<file path="src/rtl/adc_spi_sequencer.sv">
// -----------------------------------------------------------------------------
// adc_spi_sequencer
//
// Serial initiator for an 8-channel, 12-bit ADC. A channel command goes in,
// and one 12-bit result for that channel comes back. The ADC returns the
// conversion of the address sent in the previous frame. For that reason a
// command takes two frames, unless the last completed frame already addressed
// the requested channel.
//
// Handshake: a command is transferred on a rising edge where io_cmd_valid and
// io_cmd_ready are both high. io_cmd_ready is high only in IDLE, so the
// initiator must hold io_cmd_valid and io_cmd_channel until that edge.
// io_rsp_valid is a one-cycle pulse with no backpressure. io_rsp_data and
// io_rsp_channel hold their value until the next response.
//
// Ports
//   io_axiClk       clock
//   io_reset        synchronous, active-high reset
//   io_cmd_valid    command present
//   io_cmd_ready    block is IDLE and can take a command
//   io_cmd_channel  requested channel 0..7
//   io_rsp_valid    one-cycle result strobe
//   io_rsp_channel  channel of io_rsp_data
//   io_rsp_data     12-bit conversion result
//   io_busy         state is not IDLE
//   adc_cs_n        ADC chip select, active low
//   adc_sclk        ADC serial clock, idles high
//   adc_saddr       address bit to the ADC
//   adc_sdat        data bit from the ADC
//   o_dbg_state     current FSM state, for observation only
// -----------------------------------------------------------------------------
module adc_spi_sequencer #(
    parameter int CLK_DIV = 25  // clock cycles per SCLK half-period, >= 2
) (
    input  logic        io_axiClk,
    input  logic        io_reset,
    input  logic        io_cmd_valid,
    output logic        io_cmd_ready,
    input  logic [2:0]  io_cmd_channel,
    output logic        io_rsp_valid,
    output logic [2:0]  io_rsp_channel,
    output logic [11:0] io_rsp_data,
    output logic        io_busy,
    output logic        adc_cs_n,
    output logic        adc_sclk,
    output logic        adc_saddr,
    input  logic        adc_sdat,
    output logic [2:0]  o_dbg_state
);

    localparam int DIV_W = $clog2(CLK_DIV);
    localparam logic [DIV_W-1:0] DIV_LAST = DIV_W'(CLK_DIV - 1);

    typedef enum logic [2:0] {
        S_IDLE  = 3'd0,
        S_START = 3'd1,
        S_SHIFT = 3'd2,
        S_GAP   = 3'd3,
        S_DONE  = 3'd4
    } state_t;

    state_t           r_state;
    logic [DIV_W-1:0] r_div;
    logic [3:0]       r_k;
    logic             r_gap_half;     // GAP is two divider periods long
    logic [1:0]       r_frames_left;
    logic [2:0]       r_channel;
    logic [2:0]       r_last_addr;
    logic             r_addr_valid;
    // Only the last 12 sampled bits (D11..D0) are kept. The four leading
    // bits of each frame shift out of the top.
    logic [11:0]      r_shift;
    logic             r_cs_n;
    logic             r_sclk;
    logic             r_saddr;
    logic             r_rsp_valid;
    logic [11:0]      r_rsp_data;
    logic [2:0]       r_rsp_channel;

    logic             w_div_end;
    logic             w_same_addr;

    assign w_div_end   = (r_div == DIV_LAST);
    assign w_same_addr = r_addr_valid && (r_last_addr == io_cmd_channel);

    // Address bit for frame bit k: bits 2, 3 and 4 carry ADD2, ADD1, ADD0.
    function automatic logic f_addr_bit(input logic [3:0] k, input logic [2:0] ch);
        logic b;
        case (k)
            4'd2:    b = ch[2];
            4'd3:    b = ch[1];
            4'd4:    b = ch[0];
            default: b = 1'b0;
        endcase
        return b;
    endfunction

    always_ff @(posedge io_axiClk) begin
        if (io_reset) begin
            r_state       <= S_IDLE;
            r_div         <= '0;
            r_k           <= '0;
            r_gap_half    <= 1'b0;
            r_frames_left <= 2'd0;
            r_channel     <= 3'd0;
            r_last_addr   <= 3'd0;
            r_addr_valid  <= 1'b0;
            r_shift       <= '0;
            r_cs_n        <= 1'b1;
            r_sclk        <= 1'b1;
            r_saddr       <= 1'b0;
            r_rsp_valid   <= 1'b0;
            r_rsp_data    <= '0;
            r_rsp_channel <= 3'd0;
        end else begin
            r_rsp_valid <= 1'b0;
            case (r_state)
                S_IDLE: begin
                    r_cs_n  <= 1'b1;
                    r_sclk  <= 1'b1;
                    r_saddr <= 1'b0;
                    r_div   <= '0;
                    if (io_cmd_valid) begin
                        r_channel     <= io_cmd_channel;
                        r_frames_left <= w_same_addr ? 2'd1 : 2'd2;
                        r_cs_n        <= 1'b0;
                        r_state       <= S_START;
                    end
                end

                // CS setup: CS low with SCLK still high for one half-period.
                S_START: begin
                    if (w_div_end) begin
                        r_div   <= '0;
                        r_k     <= 4'd0;
                        r_sclk  <= 1'b0;
                        r_saddr <= f_addr_bit(4'd0, r_channel);
                        r_state <= S_SHIFT;
                    end else begin
                        r_div <= r_div + 1'b1;
                    end
                end

                // SADDR changes together with the falling SCLK. SDAT is
                // captured together with the rising SCLK, which is half a period
                // after the ADC moved it on the falling edge.
                S_SHIFT: begin
                    if (w_div_end) begin
                        r_div <= '0;
                        if (!r_sclk) begin
                            r_sclk  <= 1'b1;
                            r_shift <= {r_shift[10:0], adc_sdat};
                        end else if (r_k == 4'd15) begin
                            r_cs_n     <= 1'b1;
                            r_saddr    <= 1'b0;
                            r_gap_half <= 1'b0;
                            r_state    <= S_GAP;
                        end else begin
                            r_k     <= r_k + 4'd1;
                            r_sclk  <= 1'b0;
                            r_saddr <= f_addr_bit(r_k + 4'd1, r_channel);
                        end
                    end else begin
                        r_div <= r_div + 1'b1;
                    end
                end

                S_GAP: begin
                    if (w_div_end) begin
                        r_div <= '0;
                        if (!r_gap_half) begin
                            r_gap_half <= 1'b1;
                        end else begin
                            r_gap_half   <= 1'b0;
                            r_last_addr  <= r_channel;
                            r_addr_valid <= 1'b1;
                            if (r_frames_left == 2'd2) begin
                                // The first frame only loaded the address.
                                // Its data belongs to an older address.
                                r_frames_left <= 2'd1;
                                r_cs_n        <= 1'b0;
                                r_state       <= S_START;
                            end else begin
                                r_rsp_valid   <= 1'b1;
                                r_rsp_data    <= r_shift;
                                r_rsp_channel <= r_channel;
                                r_state       <= S_DONE;
                            end
                        end
                    end else begin
                        r_div <= r_div + 1'b1;
                    end
                end

                S_DONE: begin
                    r_state <= S_IDLE;
                end

                default: begin
                    r_state <= S_IDLE;
                end
            endcase
        end
    end

    assign io_cmd_ready   = (r_state == S_IDLE);
    assign io_busy        = (r_state != S_IDLE);
    assign io_rsp_valid   = r_rsp_valid;
    assign io_rsp_data    = r_rsp_data;
    assign io_rsp_channel = r_rsp_channel;
    assign adc_cs_n       = r_cs_n;
    assign adc_sclk       = r_sclk;
    assign adc_saddr      = r_saddr;
    assign o_dbg_state    = r_state;

endmodule

</file>
<file path="config.mk">
export PLATFORM = asap7
export DESIGN_NAME = adc_spi_sequencer
export DESIGN_NICKNAME = d
export VERILOG_FILES = /design/src/rtl/adc_spi_sequencer.sv
export SDC_FILE = /design/constraint.sdc
export NUM_CORES = 1
export LEC_CHECK = 0
export BUFFER_PORTS_ARGS = -buffer_cell BUFx2_ASAP7_75t_R
export CORE_ASPECT_RATIO = 1.1
export CORE_UTILIZATION = 46
export CORNER = BC
export CTS_CLUSTER_SIZE = 16
export DETAILED_ROUTE_END_ITERATION = 16
export PLACE_DENSITY = 0.67
export SETUP_SLACK_MARGIN = 50.0
export SYNTH_ARGS = -nofsm -noshare
export SYNTH_HDL_FRONTEND = slang
export SYNTH_SLANG_ARGS = --single-unit
</file>
<file path="constraint.sdc">
# times in ps, capacitances in fF
create_clock -name io_axiClk -period 270 [get_ports io_axiClk]
set_input_delay 13.5 -clock io_axiClk [delete_from_list [all_inputs] [get_ports io_axiClk]]
set_output_delay 13.5 -clock io_axiClk [all_outputs]
set_load 2 [all_outputs]
</file>
==> flow_metrics.py, run 1 <==
metrics = {
    "place": {
        "port-buffer-count": 30,
        "place_congestion": 0.5261,
        "dpl.hpwl_um": 448.5,
    },
    "power": {
        "p_per_area_nw_per_um2": 13370,
        "p_sw_frac": 0.3078,
        "power.leakage_nw": 28.91,
        "combPwrFrac": 0.173,
        "vdd_drop_max_mv": 3.225,
        "p_sw_mw": 0.1766,
        "p_clk_frac": 0.266,
        "power_mw": 0.5738,
        "intPower_mw": 0.3971,
        "pwr-share-seq": 0.561,
    },
    "sta": {
        "setup_viol": 0,
        "skew_ps": 5.669,
        "setup_tns_ps": 0,
        "slew_headroom": 0.7685,
        "min_period_ps": 210.9,
        "fmax_mhz": 4741,
        "slew_violations": 0,
        "max_slew.worst_pin.slew_ps": 74.07,
        "rsz0062_at_grt": "no",
        "hold_violations": 0,
        "post-route-period-util": 0.7812,
    },
    "setup_path": {
        "crit_chain": "NAND2x2 -> OR5x1 -> OR3x2 -> BUFx3 -> BUFx3 -> NAND2x1 -> OA211x2",
        "worst-endpoint-required_ps": 307,
        "worstSetupPathType": "register to register",
        "path_delay_family": "simple AND/OR/NAND/NOR gates",
        "arrival_ps": 248,
        "worstPathMaxFanout": 11,
        "crit_path_max_incr_delay_ps": 57,
        "cpMaxStageDelayCell": "DFFHQNx2",
        "cp_common_cell": "BUFx3",
        "crit_buf_inv": 2,
        "end_kind": "register",
        "worstSetupStartpointType": "register",
    },
    "run": {
        "maxCapViolations": 0,
    },
    "layout": {
        "multi_input_area_um2": 17.95,
        "final_nets": 344,
        "fillers": 417,
        "drive_above_1_share": 0.4142,
        "antennaDiodeCount": 0,
        "fin_util": 0.5480,
        "syn2layout_area_growth_pct": 15.22,
        "ff_latch_area_um2": 15.50,
    },
    "detailed_routing": {
        "drt_iter0_drc": 98,
        "firstDrtPassIters": 4,
        "drtAntennaViolNets": 0,
        "via_count": 2583,
        "drcViolationCount": 0,
        "wl_per_cell_um": 1.574,
        "vias_per_cell": 6.362,
        "totalWireLength_um": 639,
    },
    "global_route": {
        "grt-ovfl-total": 0,
        "grt_pass1_wl_mm": 1.049,
        "grt_pass1_vias": 2323,
        "grt_max_degree": 34,
        "grt_usage": 0.06529,
    },
    "min_path": {
        "min_path_type": "primary input to register",
    },
    "die": {
        "die_h_um": 11.44,
        "start_util": 0.4756,
        "rows": 34,
        "dieArea_um2": 121.0,
        "ioPinCount": 31,
        "coreArea_um2": 78.32,
        "die_x_um": 10.58,
    },
    "synth": {
        "yosysMostFrequentCell": "DFFHQNx1",
        "synth_top_area_frac": 0.4149,
        "syn-num-nets": 303,
        "post_synth_main_area_contributors": "DFFHQNx1 (41%), OA211x2 (11%), NAND2x1 (8.7%)",
        "yosys_register_bits": 53,
        "synth_top_flop_cell": "DFFHQNx1",
        "synthesis.area_um2": 37.25,
        "avgSynthCellArea_um2": 0.1259,
        "syn_inst": 296,
        "synthTopCellsByCount": "DFFHQNx1 (53), INVx1 (48), NAND2x1 (37)",
        "yosysSeqAreaShare": 0.4149,
        "yosysTopAreaCell": "DFFHQNx1",
        "synth.distinct_cells": 34,
        "async_flop_share": 0,
        "yosysWarnings": 1,
    },
    "clock_network": {
        "clk_pin_slew_worst_paths_ps": 42,
        "worstSkewPairLatency_ps": 46,
        "cts_max_level": 2,
        "clkSinkCount": 53,
        "clockRootBuffer": "BUFx2",
        "cts_tree": "done",
        "clk_path_buf_depth": 2,
        "numCtsBuffers": 5,
    },
    "run_status": {
        "status": "finished clean",
    },
}
==> logic make-up (layout without fill, tap and decap cells) <==
kind of cell              Yosys count  count (layout)  synth area share
AOI/OAI and AO/OA                  66              66            0.2027
xor gates and xnor gates            3               3           0.01292
buffers and inverters              69             111            0.1037
DFF                                53              53            0.4149
and+or+nand+nor                   105             105            0.2658
==> tightest hold or removal path, delay by kind of cell <==
family,cells,cell delay (ps)
AOI/OAI and AO/OA,1,23
and+or+nand+nor,1,15
buffers and inverters,1,10
==> placed cells by master, fill, tap and decap left out, drive strengths merged, types with 3 or more instances in the layout <==
cell / netlist / routed
BUF: 19 / 58
DFFHQN: 53 / 53
INV: 50 / 51
NAND2: 38 / 38
OA211: 36 / 36
OR3: 11 / 11
OA21: 10 / 10
NOR2: 9 / 9
AND3: 9 / 9
AND2: 8 / 8
OR2: 8 / 8
AND4: 8 / 8
OR4: 8 / 8
AO21: 7 / 7
AND5: 4 / 4
OAI21: 3 / 3
XNOR2: 3 / 3
AOI21: 3 / 3
==> sequential cells by signal, summed over array words and instances (netlist names), 2 cells and up <==
| signal | count |
|---|---|
| io_rsp_channel | 3 |
| io_rsp_data | 12 |
| o_dbg_state | 3 |
| r_channel | 3 |
| r_div | 5 |
| r_frames_left | 2 |
| r_k | 4 |
| r_last_addr | 3 |
| r_shift | 12 |
==> layout make-up <==
cell class | count | share of cell area
tap | 68 | 0.04620
inverter | 50 | 0.05163
sequential | 53 | 0.3611
clock buffer | 5 | 0.008492
clock inverter | 3 | 0.01800
timing repair buffer | 53 | 0.09647
multi-input combinational | 174 | 0.4181
==> path summary, 6_finish.rpt <==
| check | start | slack, ps | cells past startpoint | end |
|---|---|---|---|---|
| setup reg to reg | r_div[1] | 59 | 7 | io_rsp_data[11] |
| hold reg to reg | r_addr_valid | 38 | 1 | r_addr_valid |
| hold / removal | adc_sdat | 2 | 3 | r_shift[0] |
| setup / recovery | r_div[1] | 59 | 7 | io_rsp_data[11] |
==> power by group through the flow <==
| stage | Sequential [mW] | Clock [mW] | Combinational [mW] |
|---|---|---|---|
| 3_3_place_gp | 0.334 | 0 | 0.0928 |
| 2_1_floorplan | 0.326 | 0 | 0.0890 |
| 4_1_cts | 0.322 | 0.155 | 0.0968 |
| 6_report | 0.322 | 0.153 | 0.0991 |
| 3_5_place_dp | 0.334 | 0 | 0.0928 |
| 5_1_grt | 0.323 | 0.163 | 0.104 |
==> layer usage <==
metal / part of all wire / wire length, um / up-vias / track usage
M7: 0 / 0 / - / 0
M6: 0 / 0 / 0 / 0
M5: 0.030 / 19 / 0 / 0.02305
M4: 0.070 / 45 / 21 / 0.02087
M3: 0.48 / 307 / 110 / 0.1254
M2: 0.42 / 266 / 1369 / 0.1499
M1: - / - / 1083 / -
==> what timing repair did <==
item                                    4_1_cts  5_1_grt
hold buffers                                  2        2
pin swaps                                     0        1
setup buffers                                 1       12
endpoints found under the setup margin       11       23
resized for setup                             2        2
endpoints found under the hold margin         7        2
==> metrics by stage <==
step / instance area [um2] / setup slack [ps] / cells / hold WS [ps]
final: 42.92 / 59.08 / 406 / 2.221
after global routing: 42.92 / 49.58 / 406 / 0.2182
after CTS: 41.70 / 50.83 / 392 / 0.3994
after detailed placement: 40.30 / 48.81 / 381 / 36.43
after global placement: 40.30 / 49.68 / 381 / 36.16
after floorplan: 37.25 / 78.70 / 296 / 22.17
Note: power is estimated with default switching activity, not from simulation.
==> run 2: changes to the inputs <==
--- a/config.mk
+++ b/config.mk
@@ -11,7 +11,7 @@
 export CORNER = BC
 export CTS_CLUSTER_SIZE = 16
 export DETAILED_ROUTE_END_ITERATION = 16
-export PLACE_DENSITY = 0.67
+export PLACE_DENSITY = 0.69
 export SETUP_SLACK_MARGIN = 50.0
 export SYNTH_ARGS = -nofsm -noshare
 export SYNTH_HDL_FRONTEND = slang
==> constraint.sdc (replaced) <==
# times in ps, capacitances in fF
create_clock -name io_axiClk -period 175 [get_ports io_axiClk]
set_input_delay 8.75 -clock io_axiClk [delete_from_list [all_inputs] [get_ports io_axiClk]]
set_output_delay 8.75 -clock io_axiClk [all_outputs]
set_load 2 [all_outputs]
==> run 2 against run 1 <==
  * The run now ends with setup timing unresolved
  * Wire length rose by 17%
  * Largest cell class unchanged
  * Register-to-register slack got worse by 66 ps
  * Global-route usage rose by 0.75 points
  * Clock power rose by 36%
  * Largest power group unchanged
  * Power rose by 66%
  * Non-clock buffer count rose by 45
==> flow_metrics.py, run 2 (synthesis results as in run 1) <==
metrics = {
    "clock_network": {
        "cts_max_level": 2,
        "cts_tree": "done",
        "numCtsBuffers": 5,
        "clk_pin_slew_worst_paths_ps": 36,
        "clkSinkCount": 53,
        "clk_path_buf_depth": 2,
        "worstSkewPairLatency_ps": 43,
        "clockRootBuffer": "BUFx2",
    },
    "power": {
        "pwr-share-seq": 0.513,
        "power_mw": 0.9527,
        "p_per_area_nw_per_um2": 19120,
        "p_sw_mw": 0.2761,
        "p_clk_frac": 0.219,
        "power.leakage_nw": 40.45,
        "vdd_drop_max_mv": 5.002,
        "p_sw_frac": 0.2898,
        "intPower_mw": 0.6766,
        "combPwrFrac": 0.269,
    },
    "min_path": {
        "hold_end": "r_channel[1]",
        "holdPathStages": 3,
        "min_path_type": "primary input to register",
        "holdCritStartpoint": "io_cmd_channel[1]",
    },
    "setup_path": {
        "path_delay_family": "simple AND/OR/NAND/NOR gates",
        "r2r_end": "adc_saddr",
        "crit_chain": "BUFx3 -> AND5x2 -> BUFx6f -> AO21x1 -> AND4x1 -> OR2x2",
        "crit_path_max_incr_delay_ps": 52,
        "worstPathMaxFanout": 6,
        "reg2reg_depth": 6,
        "worstSetupPathType": "register to register",
        "r2r_setup_slack_ps": -7,
        "cpMaxStageDelayCell": "DFFHQNx1",
        "end_kind": "register",
        "arrival_ps": 217,
        "reg2reg_from": "r_div[0]",
        "worstSetupStartpointType": "register",
        "crit_buf_inv": 2,
        "worst-endpoint-required_ps": 210,
    },
    "run": {
        "maxCapViolations": 0,
    },
    "run_status": {
        "violations": "setup timing",
        "status": "complete, but fails checks",
    },
    "global_route": {
        "m3_usage": 0.1544,
        "grt_usage": 0.07281,
        "grt_max_degree": 27,
        "grt_pass1_wl_mm": 1.174,
        "grt-ovfl-total": 0,
        "grt_pass1_vias": 2649,
        "use_m2": 0.1598,
        "grt-busiest-layer": "M2",
        "grtUsagem4": 0.01952,
    },
    "sta": {
        "skew_ps": 3.986,
        "slew_violations": 0,
        "min_period_ps": 181.7,
        "post-route-period-util": 1.038,
        "hold_ws_ps": 1.923,
        "fmax_mhz": 5505,
        "hold_violations": 0,
        "setup_viol": 20,
        "slew_headroom": 0.7773,
        "setup_tns_ps": -77.48,
        "max_slew.worst_pin.slew_ps": 71.25,
        "rsz0062_at_grt": "yes",
        "setup_slack_ps": -6.667,
    },
    "die": {
        "die_x_um": 10.58,
        "start_util": 0.4756,
        "ioPinCount": 31,
        "coreArea_um2": 78.32,
        "die_h_um": 11.44,
        "rows": 34,
        "dieArea_um2": 121.0,
    },
    "layout": {
        "post-route-cell-area_um2": 49.82,
        "syn2layout_area_growth_pct": 33.74,
        "final_cell_mix": "DFFHQNx1 (49), BUFx3 (49), INVx1 (45), OA211x2 (36), NAND2x1 (34)",
        "final_nets": 392,
        "antennaDiodeCount": 0,
        "drive_above_1_share": 0.5207,
    },
    "place": {
        "place_congestion": 0.5406,
        "dpl.hpwl_um": 507.4,
        "dpl-instance-area_um2": 43.87,
        "port-buffer-count": 30,
    },
    "detailed_routing": {
        "drtAntennaViolNets": 0,
        "vias_per_cell": 6.480,
        "drt_iter0_drc": 103,
        "via_count": 2942,
        "firstDrtPassIters": 2,
        "wl_per_cell_um": 1.645,
        "drcViolationCount": 0,
        "totalWireLength_um": 747,
    },
}
run 2: cell types whose count changed in the layout (fill, tap and decap cells not counted), moves of 5 or more:
cell	before	now
AND3x4	0	5
BUFx6f	0	24
BUFx3	19	49
BUFx2	39	29
run 2: final cells by class:
class	count	area (um2)
Clock buffer	6	0.4374
Fill cell	421	28.50
Multi-Input combinational cell	177	19.36
Tap cell	68	1.983
Clock inverter	2	0.1750
Timing Repair Buffer	98	9.987
Inverter	50	2.362
Sequential cell	53	15.51
run 2: power by group through the flow:
| stage | Clock, mW | Sequential [mW] | Combinational, mW |
|---|---|---|---|
| CTS | 0.211 | 0.488 | 0.237 |
| global placement | 0 | 0.505 | 0.198 |
| global route | 0.220 | 0.489 | 0.263 |
| floorplan | 0 | 0.504 | 0.158 |
| finish | 0.208 | 0.488 | 0.256 |
| detailed placement | 0 | 0.505 | 0.199 |
run 2: worst max path at each step:
stage                     cells after the start  slack (ps)             end            from
after global routing                          6         -11       adc_saddr        r_div[3]
after floorplan                               6          -9  io_rsp_data[0]        r_div[2]
after global placement                        5          -6          r_k[2]  o_dbg_state[2]
after detailed placement                      6          -8       adc_saddr        r_div[0]
final                                         6          -7       adc_saddr        r_div[0]
after CTS                                     5          -7  io_rsp_data[6]        r_div[3]
run 2: per-stage QoR:
| stage | worst slack [ps] | utilization | cells |
|---|---|---|---|
| global placement | -6.338 | 0.5601 | 410 |
| floorplan | -8.986 | - | 296 |
| CTS | -7.149 | 0.6098 | 435 |
| finish | -6.667 | 0.6361 | 454 |
| global route | -10.65 | 0.6361 | 454 |
| detailed placement | -7.871 | 0.5601 | 410 |
run 2: worst min-delay path, stage by stage:
cell,delay [ps]
BUFx2,12
OR2x2,15
OA211x2,23
run 2: metal layers:
metal / routed length [um] / share of wire / vias up
M1: - / - / 1185
M3: 384 / 0.51 / 157
M7: 0 / 0 / -
M6: 0 / 0 / 0
M2: 283 / 0.38 / 1584
M4: 63 / 0.084 / 16
M5: 15 / 0.020 / 0
run 2: what timing repair did:
| item | 4_1_cts | 5_1_grt |
|---|---|---|
| setup buffers | 12 | 18 |
| hold endpoints to repair | 5 | 0 |
| hold buffers | 3 | 0 |
| resized for setup | 38 | 13 |
| endpoints found under the setup margin | 59 | 72 |
| pin swaps | 17 | 8 |
| cloned | 2 | 1 |
==> run 3: changes to the inputs <==
--- a/config.mk
+++ b/config.mk
@@ -12,6 +12,7 @@
 export CTS_CLUSTER_SIZE = 16
 export DETAILED_ROUTE_END_ITERATION = 16
 export PLACE_DENSITY = 0.69
+export REMOVE_ABC_BUFFERS = 1
 export SETUP_SLACK_MARGIN = 50.0
 export SYNTH_ARGS = -nofsm -noshare
 export SYNTH_HDL_FRONTEND = slang
==> run 3 against run 2 <==
  * The flow still finishes with violations (setup timing)
  * Sequential power about the same
  * Wire length decreased by 1.6%
  * Combinational power increased by 16%
  * Critical endpoint is now io_rsp_channel[0]
  * Highest routed layer unchanged
==> flow_metrics.py, run 3 (synthesis results as in run 1) <==
metrics = {
    "sta": {
        "post-route-period-util": 1.054,
        "setup_slack_ps": -9.364,
        "max_slew.worst_pin.slew_ps": 59.82,
        "hold_violations": 0,
        "min_period_ps": 184.4,
        "fmax_mhz": 5424,
        "hold_ws_ps": 1.673,
        "skew_ps": 4.901,
        "rsz0062_at_grt": "yes",
        "slew_violations": 0,
        "slew_headroom": 0.8131,
        "setup_viol": 31,
    },
    "die": {
        "start_util": 0.4756,
        "ioPinCount": 31,
        "die_h_um": 11.44,
        "die_x_um": 10.58,
        "coreArea_um2": 78.32,
        "rows": 34,
        "dieArea_um2": 121.0,
    },
    "detailed_routing": {
        "totalWireLength_um": 735,
        "wl_per_cell_um": 1.601,
        "drtAntennaViolNets": 0,
        "via_count": 2871,
        "drt_iter0_drc": 57,
        "vias_per_cell": 6.255,
        "firstDrtPassIters": 4,
        "drcViolationCount": 0,
    },
    "clock_network": {
        "numCtsBuffers": 5,
        "clk_pin_slew_worst_paths_ps": 35,
        "cts_max_level": 2,
        "clkSinkCount": 53,
        "cts_tree": "done",
        "worstSkewPairLatency_ps": 43,
        "clockRootBuffer": "BUFx2",
        "clk_path_buf_depth": 2,
    },
    "global_route": {
        "grt_usage": 0.07350,
        "grt_pass1_vias": 2693,
        "grt_pass1_wl_mm": 1.182,
        "grt-ovfl-total": 0,
        "grt_max_degree": 25,
    },
    "setup_path": {
        "end_kind": "register",
        "reg2reg_depth": 6,
        "worstSetupPathType": "register to register",
        "crit_buf_inv": 2,
        "arrival_ps": 219,
        "r2r_setup_slack_ps": -9,
        "worstPathMaxFanout": 9,
        "crit_chain": "BUFx6f -> OR3x1 -> OR3x2 -> BUFx6f -> NAND2x1 -> OA211x2",
        "crit_path_max_incr_delay_ps": 51,
        "worst-endpoint-required_ps": 210,
        "reg2reg_from": "o_dbg_state[0]",
        "path_delay_family": "simple AND/OR/NAND/NOR gates",
        "cpMaxStageDelayCell": "DFFHQNx2",
        "cp_common_cell": "BUFx6f",
        "r2r_end": "io_rsp_channel[0]",
        "worstSetupStartpointType": "register",
    },
    "layout": {
        "drive_above_1_share": 0.5192,
        "final_nets": 398,
        "fin_util": 0.6413,
        "fin_cells": 459,
        "final_cell_mix": "DFFHQNx1 (51), BUFx3 (50), INVx1 (45), OA211x2 (36), NAND2x1 (35)",
        "syn2layout_area_growth_pct": 34.83,
        "final_common_cell": "DFFHQNx1",
        "post-route-cell-area_um2": 50.23,
        "antennaDiodeCount": 0,
    },
    "power": {
        "p_per_area_nw_per_um2": 21040,
        "combPwrFrac": 0.280,
        "power.leakage_nw": 40.20,
        "p_sw_mw": 0.2756,
        "vdd_drop_max_mv": 5.694,
        "pwr-share-seq": 0.460,
        "p_sw_frac": 0.2608,
        "intPower_mw": 0.7811,
        "p_clk_frac": 0.259,
    },
    "min_path": {
        "holdPathStages": 3,
        "min_path_type": "primary input to register",
        "holdCritStartpoint": "io_cmd_channel[0]",
        "hold_end": "r_channel[0]",
    },
    "place": {
        "dpl-instance-area_um2": 44.03,
        "dp.cells": 419,
        "place_congestion": 0.5141,
        "dpl_worst_slack_ps": -12.43,
        "dpl.hpwl_um": 510.9,
        "port-buffer-count": 30,
    },
    "run_status": {
        "status": "complete, but fails checks",
        "violations": "setup timing",
    },
    "run": {
        "maxCapViolations": 0,
    },
}
## run 3: cell types whose count changed in the layout (fill, tap and decap cells not counted), moves of 2 or more
cell,before,now
AND2x4,3,1
AND2x2,5,7
INVx4,3,1
BUFx12f,2,0
BUFx6f,24,30
BUFx4f,0,3
AND3x4,5,3
DFFHQNx1,49,51
DFFHQNx2,4,2
## run 3: area by class of cell
cell class,count,area (um2)
Tap cell,68,1.983
Fill cell,416,28.10
Multi-Input combinational cell,174,18.72
Timing Repair Buffer,107,10.80
Sequential cell,53,15.48
Inverter,50,2.318
Clock buffer,7,0.9185
## run 3: how the worst max path moves through the flow
stage / start / to / depth (start not counted)
floorplan: o_dbg_state[2] / io_rsp_channel[0] / 5
global placement: r_div[1] / r_k[2] / 6
detailed placement: r_div[1] / r_k[2] / 6
CTS: o_dbg_state[0] / io_rsp_channel[2] / 6
global route: o_dbg_state[0] / io_rsp_channel[1] / 6
finish: o_dbg_state[0] / io_rsp_channel[0] / 6
## run 3: timing repair
action                     4_1_cts  5_1_grt
setup buffers                   15       12
cloned                           1        1
hold endpoints to repair         5        2
setup endpoints to repair       59       69
hold buffers                     2        2
pin swaps                       32       22
gates resized for setup         39       29
## run 3: tightest hold or removal path, cell delays in order
cell     delay (ps)
BUFx2            12
OR2x2            15
OA211x2          23
## run 3: power by group through the flow
stage | Combinational [mW] | Clock [mW] | Sequential [mW]
after floorplan | 0.114 | 0 | 0.513
after global placement | 0.195 | 0 | 0.505
after detailed placement | 0.195 | 0 | 0.505
after CTS | 0.264 | 0.276 | 0.486
after global routing | 0.306 | 0.288 | 0.488
final | 0.296 | 0.274 | 0.486
## run 3: through the flow
stage	power (mW)	TNS [ps]
global route	1.081	-329.2
floorplan	0.6268	-1696
finish	1.057	-180.6
global placement	0.6995	-187.5
CTS	1.026	-131.8
detailed placement	0.7004	-216.4
## run 3: metal layers
| layer | vias to the layer above | global-route usage | routed length, um |
|---|---|---|---|
| M7 | - | 0 | 0 |
| M6 | 0 | 0 | 0 |
| M5 | 0 | 0.01525 | 13 |
| M4 | 16 | 0.02255 | 61 |
| M3 | 136 | 0.1632 | 383 |
| M2 | 1529 | 0.1521 | 277 |
| M1 | 1190 | - | - |
